==> src/rtl/button_conditioner.sv <==
// rtl/button_conditioner.sv - two-channel push-button synchronizer, debouncer and paddle move qualifier.
// Optional press auto-repeat while held is enabled by defining BTN_AUTOREPEAT_EN.
module button_conditioner #(
    parameter int DEBOUNCE_CYCLES = 250000,
    parameter int CNT_WIDTH       = 18,
    parameter int REPEAT_DELAY    = 12500000,
    parameter int REPEAT_PERIOD   = 2500000
) (
    input  logic clk,
    input  logic reset,
    input  logic left,
    input  logic right,
    output logic left_level,
    output logic right_level,
    output logic left_press,
    output logic right_press,
    output logic move_left,
    output logic move_right
);

    typedef enum logic [1:0] {
        IDLE         = 2'd0,
        PRESS_WAIT   = 2'd1,
        HELD         = 2'd2,
        RELEASE_WAIT = 2'd3
    } state_t;

    localparam logic [CNT_WIDTH-1:0] DB_LAST = CNT_WIDTH'(DEBOUNCE_CYCLES - 1);

    generate
        if (DEBOUNCE_CYCLES < 2 || REPEAT_DELAY < 1 || REPEAT_PERIOD < 1) begin : g_bad_params
            $error("button_conditioner: invalid parameters");
        end
    endgenerate

    // Channel 0 is left, channel 1 is right.
    logic [1:0]           sync_ff1;
    logic [1:0]           sync_ff2;
    state_t               state [2];
    logic [CNT_WIDTH-1:0] cnt   [2];
    logic [1:0]           level;
    logic [1:0]           press;
    logic [1:0]           cnt_done;
    logic [1:0]           level_nxt;
    logic                 move_left_q;
    logic                 move_right_q;

`ifdef BTN_AUTOREPEAT_EN
    localparam logic [CNT_WIDTH-1:0] RPT_FIRST = CNT_WIDTH'(REPEAT_DELAY - 1);
    localparam logic [CNT_WIDTH-1:0] RPT_NEXT  = CNT_WIDTH'(REPEAT_PERIOD - 1);
    logic [CNT_WIDTH-1:0] rpt [2];
    logic [1:0]           rpt_started;
`endif

    // Level of the next cycle; the move outputs are registered from it so they align with level.
    always_comb begin
        cnt_done  = '0;
        level_nxt = '0;
        for (int i = 0; i < 2; i++) begin
            cnt_done[i] = (cnt[i] == DB_LAST);
            case (state[i])
                PRESS_WAIT:   level_nxt[i] = sync_ff2[i] && cnt_done[i];
                HELD:         level_nxt[i] = 1'b1;
                RELEASE_WAIT: level_nxt[i] = sync_ff2[i] || !cnt_done[i];
                default:      level_nxt[i] = 1'b0;
            endcase
        end
    end

    always_ff @(posedge clk or negedge reset) begin
        if (!reset) begin
            sync_ff1     <= '0;
            sync_ff2     <= '0;
            level        <= '0;
            press        <= '0;
            move_left_q  <= 1'b0;
            move_right_q <= 1'b0;
            for (int i = 0; i < 2; i++) begin
                state[i] <= IDLE;
                cnt[i]   <= '0;
`ifdef BTN_AUTOREPEAT_EN
                rpt[i]         <= '0;
                rpt_started[i] <= 1'b0;
`endif
            end
        end else begin
            sync_ff1     <= {right, left};
            sync_ff2     <= sync_ff1;
            level        <= level_nxt;
            move_left_q  <= level_nxt[0] & ~level_nxt[1];
            move_right_q <= level_nxt[1] & ~level_nxt[0];
            for (int i = 0; i < 2; i++) begin
                press[i] <= 1'b0;
                case (state[i])
                    IDLE: begin
                        if (sync_ff2[i]) begin
                            state[i] <= PRESS_WAIT;
                            cnt[i]   <= '0;
                        end
                    end
                    PRESS_WAIT: begin
                        if (!sync_ff2[i]) begin
                            state[i] <= IDLE;
                        end else if (cnt_done[i]) begin
                            state[i] <= HELD;
                            press[i] <= 1'b1;
`ifdef BTN_AUTOREPEAT_EN
                            rpt[i]         <= '0;
                            rpt_started[i] <= 1'b0;
`endif
                        end else begin
                            cnt[i] <= cnt[i] + 1'b1;
                        end
                    end
                    HELD: begin
                        if (!sync_ff2[i]) begin
                            state[i] <= RELEASE_WAIT;
                            cnt[i]   <= '0;
`ifdef BTN_AUTOREPEAT_EN
                            rpt[i]         <= '0;
                            rpt_started[i] <= 1'b0;
                        end else if (rpt[i] == (rpt_started[i] ? RPT_NEXT : RPT_FIRST)) begin
                            press[i]       <= 1'b1;
                            rpt[i]         <= '0;
                            rpt_started[i] <= 1'b1;
                        end else begin
                            rpt[i] <= rpt[i] + 1'b1;
`endif
                        end
                    end
                    RELEASE_WAIT: begin
                        if (sync_ff2[i]) begin
                            // A release bounce returns to HELD and restarts the repeat delay.
                            state[i] <= HELD;
`ifdef BTN_AUTOREPEAT_EN
                            rpt[i]         <= '0;
                            rpt_started[i] <= 1'b0;
`endif
                        end else if (cnt_done[i]) begin
                            state[i] <= IDLE;
                        end else begin
                            cnt[i] <= cnt[i] + 1'b1;
                        end
                    end
                    default: state[i] <= IDLE;
                endcase
            end
        end
    end

    assign left_level  = level[0];
    assign right_level = level[1];
    assign left_press  = press[0];
    assign right_press = press[1];
    assign move_left   = move_left_q;
    assign move_right  = move_right_q;

endmodule

==> config.mk <==
export PLATFORM = ihp-sg13g2
export DESIGN_NAME = button_conditioner
export DESIGN_NICKNAME = d
export VERILOG_FILES = /design/src/rtl/button_conditioner.sv
export SDC_FILE = /design/constraint.sdc
export NUM_CORES = 1
export LEC_CHECK = 0
export BUFFER_PORTS_ARGS = -buffer_cell sg13g2_buf_2
export CAP_MARGIN = 10
export CORE_ASPECT_RATIO = 0.7
export CORE_UTILIZATION = 54
export DETAILED_ROUTE_END_ITERATION = 7
export PLACE_DENSITY = 0.77
export SETUP_SLACK_MARGIN = 0.05
export SYNTH_ARGS = -nofsm -noshare
export SYNTH_HDL_FRONTEND = slang
export SYNTH_SLANG_ARGS = --single-unit
==> constraint.sdc <==
create_clock -name clk -period 1.3 [get_ports clk]
set_input_delay 0.065 -clock clk [delete_from_list [all_inputs] [get_ports clk]]
set_output_delay 0.065 -clock clk [all_outputs]
set_load 0.01 [all_outputs]
==> metrics.txt, run 1 <==
synth warn 1; final WL 7010 um; 1st-pass router iterations 4; Avg WL per Cell 21.9 um; vias in the first global route 2,002; Area Growth Syn to Fin 13.9%; Max VDD drop between 4 and 5 mV; Synth cell types 31; Antenna Nets Post-Route 0; CP startpoint cnt[7]$_DFFE_PN0P_; DP Wirelength 5020 um; critical path arrival approximately 1.3 ns; final setup violation count 0; All-Layer GR Usage 6.44%; Max H-tree Level 3; Fmax 824 MHz; clock slew at reported path FFs about 0.050 ns; Worst Clk Skew 0.00725 ns; antenna violations before repair 0; Yosys top cell by area dfrbpq_1; placer congestion estimate 0.450; max incr delay on CP 0.22 ns; Final Hold Fails 0; Slew Viols, Final 0; Ports 10; DR vias/cell 6.25; sequential area share after synthesis 54.8%; Metal2 WL 3390 um; residual DRC count 0; top_reg_cell synth dfrbpq_1; max-fanout violation count 0; synth top area cells dfrbpq_1 (55%), xnor2_1 (3.9%), a21o_1 (3.7%); TNS Setup 0 ns; CTS tree built; Initial Utilization 57.4%; RSZ-0062 raised after global routing yes; Max-Cap Viols 0; Layout Nets roughly 320; outcome finished clean; die height 111 um; CP Max Fanout 6; Yosys top cell area share 54.8%; cell area power density 560 mW/mm^2; Worst Tran Pin Value 0.321 ns; Max clock buf depth 2; syn nets 259; worst-path cell chain nand4_1 -> nor4_2 -> buf_1 -> nand4_1 -> a21o_1 -> a21o_1; post-synthesis cell count 255; Synth top cells by count dfrbpq_1 (50), nor2_1 (20), inv_1 (19); WL Metal4 87 um; required time of the critical path around 1.4 ns; die area around 0.016 sq mm; CTS root buf buf_4; CP Capture Type register; crit start category register; TritonCTS Buffers 9; syn_area_per_cell 17.5 sq um; Worst R2R Start cnt[7]$_DFFE_PN0P_; share of layout cells above drive strength 1 between 10% and 20%; via count 2,000; diode count 0; worst hold path class primary input to asynchronous set/reset pin; fin crit share 93.3%; tap cell count 0; Metal3 wire len 3530 um; #FFs+latches synth 50; Clock Latency Late Sink between 0.2 and 0.25 ns; CTS sink cnt 50; Mapped Area 0.00447 sq mm; chip width 144 um; WS Path Type register to register; Leak Pwr 192 nW; CP max stage cell dfrbpq_2; global route overflow 0; normalized max-slew margin between 80% and 90%; non-filler cells, final 320; Core Area about 0.008 sq mm; Placed Instances 292; cell with the most instances after synthesis dfrbpq_1; post-layout min period 1.21 ns; Power Total 0.00285 W; Iter 0 DRT Violations 98; IO buf count 9; pin count of the biggest net entering global routing 9; Row Count 19; first-pass GRT wire length 11,600 um
-- routing by layer --
metal	track usage [%]	share of wire [%]
Metal5	0	0
Metal4	0	1.2
Metal2	14.2	48
Metal3	11.7	50
-- where the power goes --
group          switching (W)  internal (W)  total [W]
Combinational      0.0000691     0.0000389   0.000108
Clock               0.000338      0.000278   0.000616
Sequential         0.0000194       0.00211    0.00213
-- placed cells by master, fill, tap and decap left out, drive strengths merged --
cell and count:
a21o 13, a21oi 11, a221oi 1, a22oi 5
and2 5, and3 2, and4 2, buf 65
dfrbpq 50, dlygate4sd3 2, inv 25, mux2 5
nand2 14, nand2b 8, nand3 9, nand3b 2
nand4 11, nor2 20, nor2b 7, nor3 15
nor4 9, o21ai 17, or2 2, or3 2
or4 4, xnor2 12, xor2 2
-- cell families after synthesis --
logic type / after synthesis / share of synthesized area [%]
muxes: 5 / 2.03
buffers and inverters: 27 / 3.69
xor gates and xnor gates: 14 / 4.54
AOI/OAI and AO/OA: 47 / 10.9
and+or+nand+nor: 112 / 24.1
DFF: 50 / 54.8
-- stage by stage --
stage          setup slack, ns  instance area [sq um]  hold slack (ns)  utilization (%)
6_report                0.0871                   5090           0.0394             65.4
5_1_grt               -0.00153                   5090           0.0166             65.4
4_1_cts                 0.0763                   4960           0.0322             63.7
3_5_place_dp            0.0910                   4760            0.156             61.1
3_3_place_gp             0.103                   4760            0.156             61.1
2_1_floorplan           0.0629                   4470           0.0972                -
-- path summary, 6_finish.rpt --
kind	to	slack, ns	depth (start not counted)
worst max-delay path	cnt[15]$_DFFE_PN0P_	0.09	6
worst min-delay path	cnt[32]$_DFFE_PN0P_	0.04	1
worst max register to register	cnt[15]$_DFFE_PN0P_	0.09	6
worst min register to register	sync_ff2[0]$_DFF_PN0_	0.20	0
max in group asynchronous	cnt[16]$_DFFE_PN0P_	0.82	3
min in group clk	sync_ff2[0]$_DFF_PN0_	0.20	0
-- worst max-delay path, delay by kind of cell (launching register included) --
kind | cells | cell delay [ns]
flops | 1 | 0.22
simple gates | 3 | 0.52
buf+inv | 1 | 0.11
compound gates | 2 | 0.25
-- flip-flops by register name, indices dropped and copies added, names as in the netlist --
name and count:
sync_ff1 2, move_right 1, move_left 1, press 2, sync_ff2 2, level 2
state 4, cnt 36
-- timing repair --
item | CTS | global route
setup buffers | 0 | 10
endpoints found under the hold margin | 2 | 0
endpoints found under the setup margin | 0 | 24
hold buffers | 2 | 0
resized for setup | 0 | 16
-- layout make-up --
| class | count | area (sq um) |
|---|---|---|
| clock buffer | 10 | 138 |
| clock inverter | 6 | 32.7 |
| fill | 380 | 2700 |
| inverter | 19 | 103 |
| multi-input combinational | 178 | 1900 |
| sequential | 50 | 2460 |
| timing repair buffer | 57 | 457 |
(Power assumes the default switching activity.)
==> inputs of run 2 (changes only) <==
--- a/config.mk
+++ b/config.mk
@@ -8,9 +8,10 @@
 export BUFFER_PORTS_ARGS = -buffer_cell sg13g2_buf_2
 export CAP_MARGIN = 10
 export CORE_ASPECT_RATIO = 0.7
-export CORE_UTILIZATION = 54
+export CORE_UTILIZATION = 56
+export CTS_BUF_LIST = sg13g2_buf_4
 export DETAILED_ROUTE_END_ITERATION = 7
-export PLACE_DENSITY = 0.77
+export PLACE_DENSITY = 0.79
 export SETUP_SLACK_MARGIN = 0.05
 export SYNTH_ARGS = -nofsm -noshare
 export SYNTH_HDL_FRONTEND = slang
==> run 2 against run 1 <==
Die area down 2.6%. Utilization up 0.86 points. Combinational power shrank 4%. Maximum frequency down 2.6%. Register-to-register slack got worse by 0.03 ns. Clock-buffer cell count decreased by 1. First-iteration DRC count unchanged.
==> metrics.txt, run 2 (same netlist as run 1, synthesis figures left out) <==
DP Wirelength just over 5000 um; normalized max-slew margin between 80% and 90%; Net Sw Frac between 10% and 20%; CP Capture Type register; Ports 10; max-fanout violation count 0; Internal Power about 0.0024 W; most common cell after layout, fill and taps aside dfrbpq_1; Row Count 19; Max VDD drop between 5 and 6 mV; post-layout min period 1.25 ns; DR vias/cell 6.36; clock slew at reported path FFs 0.05 ns; Reg with most FFs cnt; placer congestion estimate 0.455; Top Registers cnt (36), state (4); Worst R2R Path Depth 6; TNS Setup 0 ns; cell area power density ~560 mW/mm^2; Slew Viols, Final 0; Antenna Nets Post-Route 0; All-Layer GR Usage around 6.7%; CTS tree built; pin count of the biggest net entering global routing 9; Max H-tree Level 3; Metal2 WL 3470 um; via count 2,009; die height 110 um; die area 0.0156 sq mm; CP Max Fanout 5; worst hold slack 0.0443 ns; Layout Nets 316; Psw 0.000424 W; residual DRC count 0; commonest cells after routing, fill and taps aside dfrbpq_1 (44), buf_1 (38), inv_1 (25); Clock power frac 21.3%; crit start category register; Leak Pwr 183 nW; worst hold path class primary input to asynchronous set/reset pin; chip width 142 um; Initial Utilization 58.7%; combinational fraction of design power 3.6%; vias in the first global route 2,061; IO buf count 9; share of layout cells above drive strength 1 between 10% and 20%; part of the power in registers 75.0%; WL Metal4 199 um; Worst Clk Skew 0.00612 ns; final setup violation count 0; WS Path Type register to register; Worst Tran Pin Value between 0.3 and 0.4 ns; Clock Latency Late Sink 0.24 ns; antenna violations before repair 0; tap cell count 0; Avg WL per Cell 22.6 um; global route overflow 0; first-pass GRT wire length 11,800 um; Core Area between 0.007 and 0.008 sq mm; final WL 7150 um; CTS root buf buf_4; 1st-pass router iterations 4; fin crit share around 96%; Iter 0 DRT Violations between 90 and 100; Max clock buf depth 2; Max-Cap Viols 0; Fmax 803 MHz; diode count 0; max FFs per register 36; Metal3 wire len 3480 um; Final Hold Fails 0; Area Growth Syn to Fin 12.9%; fillcell total 383; TritonCTS Buffers 9; critical path arrival 1.36 ns; outcome finished clean; CTS sink cnt 50; required time of the critical path 1.41 ns; RSZ-0062 raised after global routing yes
-- run 2: critical path, cell delays in order (launching register included) --
cell      delay, ns
dfrbpq_1       0.24
nand4_1        0.22
nor4_2         0.25
buf_2          0.13
buf_1          0.10
nand3_1        0.09
a22oi_1        0.09
-- run 2: final timing paths --
kind	start	end	slack, ns
worst max-delay path	cnt[8]$_DFFE_PN0P_	cnt[13]$_DFFE_PN0P_	0.05
worst min-delay path	reset	cnt[7]$_DFFE_PN0P_	0.04
worst max register to register	cnt[8]$_DFFE_PN0P_	cnt[13]$_DFFE_PN0P_	0.05
worst min register to register	sync_ff1[1]$_DFF_PN0_	sync_ff2[1]$_DFF_PN0_	0.20
max in group asynchronous	reset	cnt[31]$_DFFE_PN0P_	0.82
min in group clk	sync_ff1[1]$_DFF_PN0_	sync_ff2[1]$_DFF_PN0_	0.20
-- run 2: repair_timing --
item / in CTS / in global routing
endpoints found under the hold margin: 2 / 0
setup buffers: 0 / 9
gates resized for setup: 2 / 11
pin swaps: 0 / 9
endpoints found under the setup margin: 1 / 18
hold buffers: 2 / 0
-- run 2: power groups by stage --
stage	logic, W	clock network (W)	registers, W
after detailed placement	0.0000998	0	0.00216
after CTS	0.000104	0.000619	0.00213
after global placement	0.0000971	0	0.00216
final	0.000104	0.000607	0.00213
after global routing	0.000117	0.000688	0.00213
after floorplan	0.0000508	0	0.00216
-- run 2: metrics by stage --
stage	std cells	util (%)	area (sq um)	power, W	setup slack [ns]
finish	316	66.3	5050	0.00284	0.0546
global route	316	66.3	5050	0.00294	-0.0417
CTS	307	65.0	4950	0.00285	0.0731
detailed placement	290	62.3	4740	0.00226	-0.00686
global placement	290	62.3	4740	0.00225	0.128
floorplan	255	-	4470	0.00221	0.0629
-- run 2: area by class of cell --
type                       instances  area [sq um]  share of cell area, %
sequential                        50          2460                   48.7
multi-input combinational        178          1880                   37.2
timing repair buffer              54           441                   8.73
clock buffer                       9           131                   2.59
inverter                          19           103                   2.05
clock inverter                     6          32.7                  0.647
-- run 2: per-layer routing --
metal | vias to the layer above | share of wire (%) | track usage (%)
Metal5 | - | 0 | 0
Metal4 | 0 | 2.8 | 0.206
Metal3 | 57 | 49 | 11.8
Metal2 | 898 | 49 | 14.9
Metal1 | 1054 | - | -
==> inputs of run 3 (changes only) <==
--- a/config.mk
+++ b/config.mk
@@ -12,6 +12,7 @@
 export CTS_BUF_LIST = sg13g2_buf_4
 export DETAILED_ROUTE_END_ITERATION = 7
 export PLACE_DENSITY = 0.79
+export RECOVER_POWER = 25
 export SETUP_SLACK_MARGIN = 0.05
 export SYNTH_ARGS = -nofsm -noshare
 export SYNTH_HDL_FRONTEND = slang
==> run 3 against run 2 <==
Sequential share of layout area barely moved. Worst hold slack improved by 0.060 ns. Power barely moved. Cell count did not move. Sequential power barely moved. Register-to-register slack barely moved. Utilization barely moved. Design area barely moved. Global-route usage did not move. Maximum frequency fell by 0.16%. Critical path type unchanged.
==> metrics.txt, run 3 (same netlist as run 1, synthesis figures left out) <==
outcome finished clean; commonest cells after routing, fill and taps aside dfrbpq_1 (44), buf_1 (40), inv_1 (25); fin worst setup slack 0.0526 ns; worst hold path class primary input to asynchronous set/reset pin; chip width 142 um; crit start category register; Worst Tran Pin Value 0.310 ns; Top Registers cnt (36), state (4); Row Count 19; Worst R2R Start cnt[8]$_DFFE_PN0P_; worst hold slack 0.104 ns; Reg-to-Reg End cnt[13]$_DFFE_PN0P_; Max VDD drop approximately 5 mV; Iter 0 DRT Violations between 90 and 100; IO buf count 9; required time of the critical path 1.41 ns; Layout Nets around 320; Final Hold Fails 0; WL Metal4 183 um; DP Wirelength 5170 um; TritonCTS Buffers 9; Slew Viols, Final 0; Leak Pwr between 150 and 200 nW; Max H-tree Level 3; max-fanout violation count 0; Max-Cap Viols 0; Avg WL per Cell 22.7 um; CTS sink cnt 50; max FFs per register 36; TNS Setup 0 ns; Placed Instances 290; tap cell count 0; CP Capture Type register; die area 0.0156 sq mm; global route overflow 0; Max clock buf depth 2; Worst R2R Path Depth 6; placer congestion estimate around 0.46; CP max stage cell nor4_2; residual DRC count 0; DP Area between 0.004 and 0.005 sq mm; Metal3 wire len 3510 um; Worst Clk Skew between 0.006 and 0.007 ns; Antenna Nets Post-Route 0; Reg with most FFs cnt; critical path arrival 1.36 ns; most common cell after layout, fill and taps aside dfrbpq_1; die height between 100 and 150 um; Core Area roughly 0.0076 sq mm; share of layout cells above drive strength 1 11.7%; pin count of the biggest net entering global routing 9; pre-CTS WS -0.00686 ns; via count 2,007; Area Growth Syn to Fin 12.8%; All-Layer GR Usage 6.65%; worst-path cell chain nand4_1 -> nor4_2 -> buf_2 -> buf_1 -> nand3_1 -> a22oi_1; antenna violations before repair 0; normalized max-slew margin 87.6%; 1st-pass router iterations 4; Ports 10; cell area power density 563 mW/mm^2; Clock Latency Late Sink 0.24 ns; post-route cell area ~0.0050 sq mm; max incr delay on CP 0.25 ns; Initial Utilization 58.7%; DR vias/cell 6.35; non-filler cells, final about 320; vias in the first global route 2,061; clock slew at reported path FFs 0.05 ns; Metal2 WL 3480 um; final WL 7170 um; CTS root buf buf_4; fin crit share 96.0%; post-layout min period 1.25 ns; diode count 0; CTS tree built; RSZ-0062 raised after global routing yes; Fmax 802 MHz; CP Max Fanout 5; first-pass GRT wire length 11,800 um; WS Path Type register to register; Worst R2R Setup Slack 0.05 ns; final setup violation count 0
run 3: changes by cell type in the layout (fill, tap and decap cells not counted):
| cell | before | now |
|---|---|---|
| buf_2 | 13 | 11 |
| buf_1 | 38 | 40 |
run 3: layout make-up:
cell class | instances | area (sq um)
clock inverter | 6 | 32.7
fill | 383 | 2570
timing repair buffer | 54 | 437
clock buffer | 9 | 131
multi-input combinational | 178 | 1880
inverter | 19 | 103
sequential | 50 | 2460
run 3: layer usage:
| metal | track usage [%] | vias up | part of all wire (%) |
|---|---|---|---|
| Metal1 | - | 1054 | - |
| Metal2 | 14.9 | 900 | 48 |
| Metal3 | 11.8 | 53 | 49 |
| Metal4 | 0.206 | 0 | 2.6 |
| Metal5 | 0 | - | 0 |
run 3: what timing repair did:
action	4_1_cts	5_1_grt
setup endpoints to repair	1	18
pin swaps	0	9
setup buffers	0	9
hold buffers	2	0
gates resized for setup	2	11
hold endpoints to repair	2	0
run 3: metrics by stage:
step | total power [W] | util [%]
floorplan | 0.00221 | -
global placement | 0.00225 | 62.3
detailed placement | 0.00226 | 62.3
CTS | 0.00285 | 65.0
global route | 0.00294 | 66.2
finish | 0.00284 | 66.2
run 3: worst max path at each step:
| stage | from | endpoint | slack [ns] |
|---|---|---|---|
| floorplan | cnt[1]$_DFFE_PN0P_ | cnt[15]$_DFFE_PN0P_ | 0.06 |
| global placement | cnt[1]$_DFFE_PN0P_ | cnt[14]$_DFFE_PN0P_ | 0.13 |
| detailed placement | cnt[32]$_DFFE_PN0P_ | cnt[21]$_DFFE_PN0P_ | -0.007 |
| CTS | cnt[32]$_DFFE_PN0P_ | cnt[21]$_DFFE_PN0P_ | 0.07 |
| global route | cnt[8]$_DFFE_PN0P_ | cnt[13]$_DFFE_PN0P_ | -0.04 |
| finish | cnt[8]$_DFFE_PN0P_ | cnt[13]$_DFFE_PN0P_ | 0.05 |
run 3: power breakdown:
group	total [W]	internal (W)	switching, W
Combinational	0.000103	0.0000371	0.0000655
Clock	0.000606	0.000269	0.000337
Sequential	0.00213	0.00211	0.0000205
Total	0.00284	0.00242	0.000423
run 3: critical path, delay by kind of cell (launching register included):
family	cells	cell delay, ns
AOI/OAI and AO/OA	1	0.09
buffers and inverters	2	0.23
DFF	1	0.24
and+or+nand+nor	3	0.56
